**src/rtl/sata_reg_fis_transmitter.sv**
```systemverilog
// Host-to-Device Register FIS transmitter: captures one ATA command, sends it as a 5-dword FIS, retries on R_ERR.
// Latency: capture -> first dword 1 cycle; 5 cycles per FIS at full rate; status -> result pulse 1 cycle.
// Backpressure: o_rdy low holds the current dword stable; i_rdy is high only in IDLE, so commands wait upstream.
module sata_reg_fis_transmitter #(
  parameter int unsigned MAX_RETRY = 3
) (
  input  logic        clk,
  input  logic        reset,
  input  logic [7:0]  i_dat_command,
  input  logic [15:0] i_dat_features,
  input  logic [47:0] i_dat_address,
  input  logic [7:0]  i_dat_device,
  input  logic [15:0] i_dat_scount,
  input  logic [7:0]  i_dat_control,
  input  logic        i_val,
  output logic        i_rdy,
  output logic [31:0] o_dat,
  output logic        o_val,
  output logic        o_eop,
  input  logic        o_rdy,
  input  logic        i_stat_val,
  input  logic        i_stat_err,
  output logic        o_res_val,
  output logic        o_res_err
);

  localparam logic [3:0] MAX_R   = 4'(MAX_RETRY);
  localparam logic [7:0] FIS_H2D = 8'h27;  // Register FIS, host to device
  localparam logic [7:0] FLAG_C  = 8'h80;  // C=1 (command register update), PM port 0
  localparam logic [2:0] LAST_DW = 3'd4;

  typedef enum logic [1:0] {
    S_IDLE,
    S_SEND,
    S_WAIT,
    S_RES
  } state_t;

  state_t      state_q, state_d;
  logic [2:0]  idx_q, idx_d;
  logic [3:0]  retry_q, retry_d;
  logic        res_err_q, res_err_d;

  // Captured command; replayed verbatim on every retransmission.
  logic [7:0]  cmd_q;
  logic [15:0] feat_q;
  logic [47:0] addr_q;
  logic [7:0]  dev_q;
  logic [15:0] scnt_q;
  logic [7:0]  ctl_q;

  logic        capture;
  logic [31:0] dw_sel;

  assign capture = (state_q == S_IDLE) && i_val;

  // State, dword index, retry count and result flag registers.
  always_ff @(posedge clk) begin
    if (reset) begin
      state_q   <= S_IDLE;
      idx_q     <= '0;
      retry_q   <= '0;
      res_err_q <= 1'b0;
    end else begin
      state_q   <= state_d;
      idx_q     <= idx_d;
      retry_q   <= retry_d;
      res_err_q <= res_err_d;
    end
  end

  // Command field capture, only while idle so later input changes are invisible.
  always_ff @(posedge clk) begin
    if (reset) begin
      cmd_q  <= '0;
      feat_q <= '0;
      addr_q <= '0;
      dev_q  <= '0;
      scnt_q <= '0;
      ctl_q  <= '0;
    end else if (capture) begin
      cmd_q  <= i_dat_command;
      feat_q <= i_dat_features;
      addr_q <= i_dat_address;
      dev_q  <= i_dat_device;
      scnt_q <= i_dat_scount;
      ctl_q  <= i_dat_control;
    end
  end

  // FIS dword selection from the captured fields.
  always_comb begin
    dw_sel = '0;
    case (idx_q)
      3'd0:    dw_sel = {feat_q[7:0], cmd_q, FLAG_C, FIS_H2D};
      3'd1:    dw_sel = {dev_q, addr_q[23:0]};
      3'd2:    dw_sel = {feat_q[15:8], addr_q[47:24]};
      3'd3:    dw_sel = {ctl_q, 8'h00, scnt_q};
      default: dw_sel = '0;
    endcase
  end

  // Next-state and output decode.
  always_comb begin
    state_d   = state_q;
    idx_d     = idx_q;
    retry_d   = retry_q;
    res_err_d = res_err_q;
    i_rdy     = 1'b0;
    o_val     = 1'b0;
    o_eop     = 1'b0;
    o_dat     = '0;
    o_res_val = 1'b0;
    o_res_err = 1'b0;

    case (state_q)
      S_IDLE: begin
        i_rdy = 1'b1;
        if (i_val) begin
          idx_d     = '0;
          retry_d   = '0;
          res_err_d = 1'b0;
          state_d   = S_SEND;
        end
      end

      S_SEND: begin
        o_val = 1'b1;
        o_dat = dw_sel;
        o_eop = (idx_q == LAST_DW);
        if (o_rdy) begin
          if (idx_q == LAST_DW) begin
            idx_d   = '0;
            state_d = S_WAIT;
          end else begin
            idx_d = idx_q + 3'd1;
          end
        end
      end

      S_WAIT: begin
        if (i_stat_val) begin
          if (!i_stat_err) begin
            res_err_d = 1'b0;
            state_d   = S_RES;
          end else if (retry_q < MAX_R) begin
            retry_d = retry_q + 4'd1;
            idx_d   = '0;
            state_d = S_SEND;
          end else begin
            res_err_d = 1'b1;
            state_d   = S_RES;
          end
        end
      end

      S_RES: begin
        o_res_val = 1'b1;
        o_res_err = res_err_q;
        state_d   = S_IDLE;
      end

      default: state_d = S_IDLE;
    endcase
  end

endmodule

```
**config.mk**
```make
export PLATFORM = ihp-sg13g2
export DESIGN_NAME = sata_reg_fis_transmitter
export DESIGN_NICKNAME = d
export VERILOG_FILES = /design/src/rtl/sata_reg_fis_transmitter.sv
export SDC_FILE = /design/constraint.sdc
export NUM_CORES = 1
export LEC_CHECK = 0
export BUFFER_PORTS_ARGS = -buffer_cell sg13g2_buf_4
export CAP_MARGIN = 0
export CORE_ASPECT_RATIO = 0.5
export CORE_MARGIN = 24
export CORE_UTILIZATION = 60
export CTS_CLUSTER_SIZE = 7
export DETAILED_ROUTE_END_ITERATION = 10
export PLACE_DENSITY = 0.95
export SYNTH_ARGS = -nofsm -noshare
export SYNTH_HDL_FRONTEND = slang
export SYNTH_SLANG_ARGS = --single-unit
```
**constraint.sdc**
```tcl
create_clock -name clk -period 1.4 [get_ports clk]
set_input_delay 0.07 -clock clk [delete_from_list [all_inputs] [get_ports clk]]
set_output_delay 0.07 -clock clk [all_outputs]
set_load 0.02 [all_outputs]
```
**ihp-sg13g2_excerpts/config.mk**
```make
# Some lines of ihp-sg13g2/config.mk
# The design's config.mk overrides what is set with ?=.
export DONT_USE_CELLS += \
sg13g2_lgcp_1 \
sg13g2_sighold \
sg13g2_slgcp_1 \
sg13g2_dfrbp_2
export MIN_ROUTING_LAYER    ?= Metal2
export MAX_ROUTING_LAYER    ?= Metal5
```
**ihp-sg13g2_excerpts/tech.lef**
```lef
# Some lines of ihp-sg13g2/lef/sg13g2_tech.lef
LAYER Metal2
  TYPE ROUTING ;
  DIRECTION VERTICAL ;
  PITCH 0.48 ;
  WIDTH 0.20 ;
END Metal2
LAYER Metal3
  TYPE ROUTING ;
  DIRECTION HORIZONTAL ;
  PITCH 0.42 ;
  WIDTH 0.20 ;
END Metal3
LAYER Metal4
  TYPE ROUTING ;
  DIRECTION VERTICAL ;
  PITCH 0.48 ;
  WIDTH 0.20 ;
END Metal4
LAYER Metal5
  TYPE ROUTING ;
  DIRECTION HORIZONTAL ;
  PITCH 0.42 ;
  WIDTH 0.20 ;
END Metal5
# Some lines of ihp-sg13g2/lef/sg13g2_stdcell.lef
SITE CoreSite
  CLASS CORE ;
  SIZE 0.48 BY 3.78 ;
END CoreSite
```
**ihp-sg13g2_excerpts/setRC.tcl**
```tcl
# Some lines of ihp-sg13g2/setRC.tcl
# Resistance in kohm and capacitance in pF, per um of wire. Final timing uses extracted values instead.
set_layer_rc -layer Metal2 -resistance 2.53519E-03 -capacitance 1.69121E-04
set_layer_rc -layer Metal3 -resistance 1.54329E-03 -capacitance 1.82832E-04
set_layer_rc -layer Metal4 -resistance 6.31424E-04 -capacitance 1.66454E-04
set_layer_rc -layer Metal5 -resistance 6.84051E-04 -capacitance 8.57431E-05
set_wire_rc -signal -resistance 2.07259E-03 -capacitance 1.73072E-04
set_wire_rc -clock -resistance 2.48603E-03 -capacitance 1.44812E-04
```
**ihp-sg13g2_excerpts/cells.lib**
```liberty
/* An excerpt, not the whole library; the values are those that the flow read. It holds, for a
   selection of cell families, the type with the most instances after synthesis (run 1). It also
   covers part of the worst setup path after synthesis (run 1). Some of that path's arcs have their
   delay table, with only the index points near the path's slews and loads. Further tables are
   examples, with their first few index points only. Other cells, attributes and tables are omitted.
   */
/* ihp-sg13g2/lib/sg13g2_stdcell_typ_1p20V_25C.lib */
library (sg13g2_stdcell_typ_1p20V_25C) {
  delay_model : table_lookup;
  capacitive_load_unit (1,pf);
  leakage_power_unit : "1pW";
  time_unit : "1ns";
  voltage_unit : "1V";
  nom_temperature : 25;
  nom_voltage : 1.2;
  operating_conditions (sg13g2_stdcell_typ_1p20V_25C) {
    process : 1;
    temperature : 25;
    voltage : 1.2;
  }
  power_lut_template (POWER_7x7ds1) {
    variable_1 : input_transition_time;
    variable_2 : total_output_net_capacitance;
  }
  lu_table_template (TIMING_DELAY_7x7ds1) {
    variable_1 : input_net_transition;
    variable_2 : total_output_net_capacitance;
  }
  power_lut_template (passive_POWER_7x1ds1) {
    variable_1 : input_transition_time;
  }
  cell (sg13g2_a21oi_1) {
    area : 9.072;
    cell_leakage_power : 114.477;
    pin (Y) {
      direction : "output";
      function : "!((A1*A2)+B1)";
      max_capacitance : 0.3;
    }
    pin (A1) {
      direction : "input";
      capacitance : 0.00301392;
    }
    pin (A2) {
      direction : "input";
      capacitance : 0.00304949;
    }
    pin (B1) {
      direction : "input";
      capacitance : 0.00287829;
    }
  }
  cell (sg13g2_a21oi_2) {
    area : 14.5152;
    pin (Y) {
      direction : "output";
      function : "!((A1*A2)+B1)";
      max_capacitance : 0.6;
      timing () {
        related_pin : "A1";
        timing_sense : negative_unate;
        timing_type : combinational;
        cell_rise (TIMING_DELAY_7x7ds1) {
          index_1 ("0.0186, 0.0966");
          index_2 ("0.001, 0.0468");
          values ( \
            "0.0426892, 0.17852", \
            "0.0672979, 0.210893" \
          );
        }
      }
    }
    pin (A1) {
      direction : "input";
      capacitance : 0.00581304;
    }
    pin (A2) {
      direction : "input";
      capacitance : 0.00608028;
    }
    pin (B1) {
      direction : "input";
      capacitance : 0.00564011;
    }
  }
  cell (sg13g2_and2_2) {
    area : 10.8864;
    pin (X) {
      direction : "output";
      function : "(A*B)";
      max_capacitance : 0.6;
      timing () {
        related_pin : "B";
        timing_sense : positive_unate;
        timing_type : combinational;
        cell_rise (TIMING_DELAY_7x7ds1) {
          index_1 ("0.0966, 0.174");
          index_2 ("0.001, 0.0468");
          values ( \
            "0.119986, 0.198528", \
            "0.144608, 0.224905" \
          );
        }
      }
    }
    pin (A) {
      direction : "input";
      capacitance : 0.00253864;
    }
    pin (B) {
      direction : "input";
      capacitance : 0.00255322;
    }
  }
  cell (sg13g2_buf_8) {
    area : 23.5872;
    pin (X) {
      direction : "output";
      function : "A";
      max_capacitance : 2.4;
      timing () {
        related_pin : "A";
        timing_sense : positive_unate;
        timing_type : combinational;
        cell_rise (TIMING_DELAY_7x7ds1) {
          index_1 ("0.0186, 0.0966");
          index_2 ("0.001, 0.1872, 0.312");
          values ( \
            "0.0558704, 0.128711, 0.172578", \
            "0.0936785, 0.167695, 0.211413" \
          );
        }
      }
    }
    pin (A) {
      direction : "input";
      capacitance : 0.00856578;
    }
  }
  cell (sg13g2_dfrbpq_1) {
    area : 48.9888;
    cell_leakage_power : 510.516;
    pin (Q) {
      direction : "output";
      function : "IQ";
      max_capacitance : 0.3;
      timing () {
        related_pin : "CLK";
        timing_sense : non_unate;
        timing_type : rising_edge;
        cell_fall (TIMING_DELAY_7x7ds1) {
          index_1 ("0.0186, 0.0966, 0.174");
          index_2 ("0.001, 0.0234");
          values ( \
            "0.154285, 0.209118", \
            "0.191894, 0.246853", \
            "0.217177, 0.272107" \
          );
        }
      }
    }
    pin (CLK) {
      direction : "input";
      capacitance : 0.00276968;
      internal_power () {
        rise_power (passive_POWER_7x1ds1) {
          index_1 ("0.0186, 0.0966");
          values ( \
            "0.0110468, 0.0106605" \
          );
        }
      }
    }
    pin (D) {
      direction : "input";
      capacitance : 0.00141962;
    }
    pin (RESET_B) {
      direction : "input";
      capacitance : 0.00508666;
    }
    ff (IQ,IQN) {
      clear : "RESET_B'";
      clocked_on : "CLK";
      next_state : "D";
    }
  }
  cell (sg13g2_nand2_1) {
    area : 7.2576;
    cell_leakage_power : 81.2456;
    pin (Y) {
      direction : "output";
      function : "!(A*B)";
      max_capacitance : 0.3;
      internal_power () {
        related_pin : "B";
        rise_power (POWER_7x7ds1) {
          index_1 ("0.0186, 0.0966");
          index_2 ("0.001, 0.0234");
          values ( \
            "0.00191815, 0.00206323", \
            "0.00176814, 0.00192937" \
          );
        }
      }
    }
    pin (A) {
      direction : "input";
      capacitance : 0.00288593;
    }
    pin (B) {
      direction : "input";
      capacitance : 0.00297812;
    }
  }
  cell (sg13g2_nand2_2) {
    area : 10.8864;
    pin (Y) {
      direction : "output";
      function : "!(A*B)";
      max_capacitance : 0.6;
      timing () {
        related_pin : "B";
        timing_sense : negative_unate;
        timing_type : combinational;
        cell_fall (TIMING_DELAY_7x7ds1) {
          index_1 ("0.0186, 0.0966");
          index_2 ("0.001, 0.0468");
          values ( \
            "0.0335398, 0.133185", \
            "0.0573555, 0.170153" \
          );
        }
      }
    }
    pin (A) {
      direction : "input";
      capacitance : 0.00559162;
    }
    pin (B) {
      direction : "input";
      capacitance : 0.00571313;
    }
  }
  cell (sg13g2_nor2_1) {
    area : 7.2576;
    cell_leakage_power : 82.9235;
    pin (Y) {
      direction : "output";
      function : "!(A+B)";
      max_capacitance : 0.3;
    }
    pin (A) {
      direction : "input";
      capacitance : 0.00304068;
    }
    pin (B) {
      direction : "input";
      capacitance : 0.00291906;
    }
  }
  cell (sg13g2_nor2_2) {
    area : 10.8864;
    pin (Y) {
      direction : "output";
      function : "!(A+B)";
      max_capacitance : 0.3;
      timing () {
        related_pin : "A";
        timing_sense : negative_unate;
        timing_type : combinational;
        cell_rise (TIMING_DELAY_7x7ds1) {
          index_1 ("0.0186, 0.0966, 0.174");
          index_2 ("0.001, 0.0234, 0.039");
          values ( \
            "0.0393946, 0.106203, 0.15156", \
            "0.0627281, 0.136898, 0.183051", \
            "0.0745904, 0.16073, 0.209575" \
          );
        }
      }
    }
    pin (A) {
      direction : "input";
      capacitance : 0.00580332;
    }
    pin (B) {
      direction : "input";
      capacitance : 0.00560432;
    }
  }
}
```
## The excerpt's cells in the synthesized netlist (run 1)

Cells by type:

| cell type | count | area (um^2) |
|---|---|---|
| nand2_1 | 156 | 1132.2 |
| dfrbpq_1 | 114 | 5584.7 |
| a21oi_1 | 62 | 562.5 |
| a21oi_2 | 60 | 870.9 |
| nand2_2 | 60 | 653.2 |
| nor2_1 | 30 | 217.7 |
| buf_8 | 13 | 306.6 |
| and2_2 | 1 | 10.9 |
| nor2_2 | 1 | 10.9 |
| other types (24) | 170 | 2241.7 |
| total | 667 | 11591.3 |

## Worst setup path after synthesis (run 1), arc by arc

No wires, ideal clock.

| launch | value |
|---|---|
| kind | register -> register |
| launch clock arrival | 0.0000 ns |

Arcs:

| cell type | arc | edge in and out | input transition (ns) | load capacitance (pF) | cell delay (ns) |
|---|---|---|---|---|---|
| dfrbpq_1 | CLK -> Q | rise -> fall | 0.0000 | 0.0168 | 0.1839 |
| buf_16 | A -> X | fall -> fall | 0.0597 | 0.0288 | 0.0876 |
| nor2_2 | A -> Y | fall -> rise | 0.0228 | 0.0288 | 0.1236 |
| and2_2 | B -> X | rise -> rise | 0.1349 | 0.0087 | 0.1456 |
| buf_8 | A -> X | rise -> rise | 0.0392 | 0.0522 | 0.0860 |
| buf_16 | A -> X | rise -> rise | 0.0399 | 0.1164 | 0.0892 |
| buf_16 | A -> X | rise -> rise | 0.0433 | 0.0595 | 0.0796 |
| nand2_2 | B -> Y | rise -> fall | 0.0297 | 0.0059 | 0.0477 |
| a21oi_2 | A1 -> Y | fall -> rise | 0.0306 | 0.0014 | 0.0477 |

| at the end point | value |
|---|---|
| arrival | 0.8908 ns |
| required time | 1.2717 ns |
| slack | 0.3810 ns |

==> flow_summary.ini, run 1 <==
[run_status]
status = aborted with a tool error
lastStage = global routing (5_1_grt)
error = [ERROR DPL-0038] Utilization greater than 100%, impossible to legalize

[clock_network]
clock-sinks = 114
cts-root-buf = buf_8
clockBufferDepth = 3
cts_made_buffers = 49
cts_max_level = 5

[logic_synthesis]
synthCells = 667
synthFlopType = dfrbpq_1
ys_types = 33
ys_seq_elements = 114
syn_avg_cell_area_um2 = 17.4
yosysSeqAreaShare_pct = 48.2
syn_area_mm2 = 0.0116
yosysWarnings = 1

[floorplan]
ioPinCount = 147
start_util_pct = 62.5
rows = 25
dieWidth_um = 245
fp.dieH_um = 146

[global_routing]
grt_start_max_net_pins = 17

[place]
dpl_cell_area_mm2 = 0.0142
dp_hpwl_mm = 21.7
portBuffers = 146
place.gp.congestion = 0.522

[timing]
endpoint_type = top-level output
grt-worst-endpoint = o_dat[25]
kinds of logic after synthesis:
logic type	Yosys count	synth area share, %
buffers and inverters	67	9.47
other	1	0.0626
flip-flops	114	48.2
AO/OA/AOI/OAI	166	16.9
multiplexers	20	3.13
AND/OR/NAND/NOR	299	22.2
synth_stat cells, types with 4 or more instances:
cell type | number | area [µm²]
a21oi_1 | 62 | 562
a21oi_2 | 60 | 871
a221oi_1 | 14 | 203
a22oi_1 | 23 | 250
and2_1 | 11 | 99.8
buf_1 | 12 | 87.1
buf_16 | 9 | 408
buf_2 | 19 | 172
buf_4 | 5 | 72.6
buf_8 | 13 | 307
dfrbpq_1 | 114 | 5580
inv_1 | 8 | 43.5
mux2_1 | 20 | 363
nand2_1 | 156 | 1130
nand2_2 | 60 | 653
nand2b_1 | 6 | 54.4
nand3b_1 | 16 | 203
nand4_1 | 4 | 43.5
nor2_1 | 30 | 218
o21ai_1 | 4 | 36.3
stage by stage:
step	hold WS, ns	worst slack [ns]	instances
floorplan	0.169	0.381	780
global placement	0.235	0.228	957
detailed placement	0.236	0.136	957
CTS	0.220	-0.0145	1140
repair_timing:
action,in CTS
endpoints found under the setup margin,33
setup buffers,10
pin swaps,10
resized for setup,33
hold endpoints to repair,111
hold buffers,110
==> run 2, diff against run 1 <==
CORE_ASPECT_RATIO = default   (was 0.5)
CORE_UTILIZATION = 40   (was 60)
CTS_CLUSTER_SIZE = default   (was 7)
PLACE_DENSITY = default   (was 0.95)
PLACE_DENSITY_LB_ADDON = 0.15   (was default)
==> run 2 against run 1 <==
The flow now finishes, with violations (fanout limit). Synthesized cell count unchanged. Synthesized area stayed put.
==> flow_summary.ini, run 2 <==
[logic_synthesis]
yosys-top-cells-area = dfrbpq_1 (48%), nand2_1 (9.8%), a21oi_2 (7.5%)
yosysMostFrequentCell = nand2_1
synth_top_area_share_pct = 48.2
netlist_top_cells_count = nand2_1 (156), dfrbpq_1 (114), a21oi_1 (62)
synthFlopType = dfrbpq_1
syn_avg_cell_area_um2 = 17.4
ys_types = 33
yosysSeqAreaShare_pct = 48.2
synthCells = 667
ys_seq_elements = 114
syn_area_mm2 = 0.0116
synth_top_area_cell = dfrbpq_1
yosysWarnings = 1

[worst_setup_path]
reg2regPathDepth = 6
path_cells = buf_8 -> buf_1 -> and2_2 -> a221oi_1 -> nor2_1 -> buf_4
cp-end-kind = output pin
cp_num_cells = 6
worstPathArrival_ns = 1.31
cp_top_family = buffers and inverters
max_stage_delay_ns = 0.23
critPathLaunchType = flop
path_buf_inv = 3
cpMaxStageDelayCell = dfrbpq_2
worstPathMaxFanout = 8
crit_required_ns = 1.33
critical_path_class = reg -> out

[layout]
nets = 1234
diodes = 0
syn_to_final_growth_pct = 53.7
drive_above_1_share_pct = 31.9
final_cell_mix = nand2_1 (156), buf_4 (151), tiehi (114)
top_register = addr_q
final_common_cell = nand2_1
largest_reg_flops = 48
reg_top3 = addr_q: 48 flops, feat_q: 16 flops, scnt_q: 16 flops
final_area_mm2 = 0.0178

[timing]
whs_ns = 0.0919
worst_pin_slew_ns = 0.278
drv_fanout = 1
setup_ws_ns = 0.0172
slew-limit-headroom_pct = 88.9
rsz0062_at_grt = true
drv_slew = 0
fmax_mhz = 723
timing.final.crit_share_pct = 98.8
hold_viol = 0
fin_worst_skew_ns = 0.00614
setup_viol = 0
finalCriticalPeriod_ns = 1.38

[global_routing]
antenna_found_initial = 0
grt-ovfl-total = 0
grt_pass1_vias = 6365
grt_usage_pct = 7.99
grt_start_max_net_pins = 17
grt_pass1_wl_mm = 43.4

[power]
peakVddDrop_mv = 10.9
p_total_mw = 10.5
powerDensity_mw_per_mm2 = 587
cellLeakagePower_nw = 814

[job]
drv_cap = 0

[floorplan]
start_util_pct = 41.0
dieWidth_um = 218
rows = 44
tapCellCount = 0
ioPinCount = 147
fp.dieH_um = 218
core-area_mm2 = 0.0283
dieArea_mm2 = 0.0476

[worst_hold_path]
hold-path-cell-count = 4
hold_class = in -> reg

[clock_network]
cts_max_level = 5
clockBufferDepth = 3
cts-root-buf = buf_8
cts_made_buffers = 49
cts_tree = done
worstSkewPairLatency_ns = 0.37
clock-sinks = 114
path_clk_slew_ns = 0.02

[place]
dp_slack_ns = 0.188
dpl_cell_area_mm2 = 0.0141
place.gp.congestion = 0.541
dp_hpwl_mm = 21.7
portBuffers = 146

[route]
viasPerCell = 5.19
ant_nets = 0
wl_per_cell_um = 24.8
drt_iter0_drc = 319
postRouteWirelength_mm = 28.2
dr.pass1.iters = 5
via_count = 5893
drc = 0

[run_status]
failed_checks = fanout limit
status = finished with violations
==> run 2: cell counts after synthesis <==
Identical to the previous run, type by type.
==> run 2: cell type report <==
type	instances	area (µm²)
clock buffers	49	1500
clock inverters	14	76.2
fillers	1413	10400
inverters	9	50.8
multi-input cells	485	4920
flip-flops and latches	114	5590
tie cells	114	827
repair buffers	351	4840
==> run 2: final timing paths <==
kind,startpoint,endpoint,slack (ns)
worst max-delay path,idx_q[0]$_SDFFE_PP0P_,o_dat[28],0.02
worst min-delay path,i_stat_val,state_q[0]$_SDFFE_PP0P_,0.09
worst max register to register,idx_q[1]$_SDFFE_PP0P_,state_q[1]$_SDFFE_PP0P_,0.16
worst min register to register,retry_q[3]$_SDFFE_PP0P_,retry_q[3]$_SDFFE_PP0P_,0.27
==> run 2: routing by layer <==
layer	vias to the layer above	routed length (µm)	GRT usage, %
Metal1	3155	-	-
Metal4	4	643	0.0552
Metal5	-	37	0
Metal3	98	11700	12.0
Metal2	2636	15900	20.9
==> run 2: power by group <==
part           switching, mW  internal, mW
Sequential            0.0657          4.63
Combinational          0.470         0.557
Clock                   1.32          3.41
==> run 2: what timing repair did <==
item / 4_1_cts / 5_1_grt
hold buffers: 110 / 0
endpoints found under the hold margin: 112 / 0
resized for setup: 21 / 16
cloned: 0 / 0
endpoints found under the setup margin: 32 / 32
pin swaps: 5 / 9
setup buffers: 9 / 4
==> run 2: per-stage QoR <==
step | TNS (ns) | utilization, % | instances
after floorplan | 0 | - | 780
after global placement | 0 | 50.0 | 950
after detailed placement | 0 | 50.0 | 950
after CTS | -0.140 | 62.6 | 1132
after global routing | -0.775 | 63.0 | 1136
final | 0 | 63.0 | 1136
==> run 2: logic make-up after synthesis <==
kind of cell / count (synthesis) / synth area share, %
AOI/OAI and AO/OA: 166 / 16.9
buffers and inverters: 67 / 9.47
DFF: 114 / 48.2
muxes: 20 / 3.13
other: 1 / 0.0626
and+or+nand+nor: 299 / 22.2
==> run 2: worst reg2reg max path, delay by kind of cell (launching register included) <==
kind / cells / stage delay (ns)
buffers and inverters: 2 / 0.48
flip-flops: 1 / 0.21
AO/OA/AOI/OAI: 1 / 0.10
AND/OR/NAND/NOR: 3 / 0.33
(Power assumes the default switching activity.)
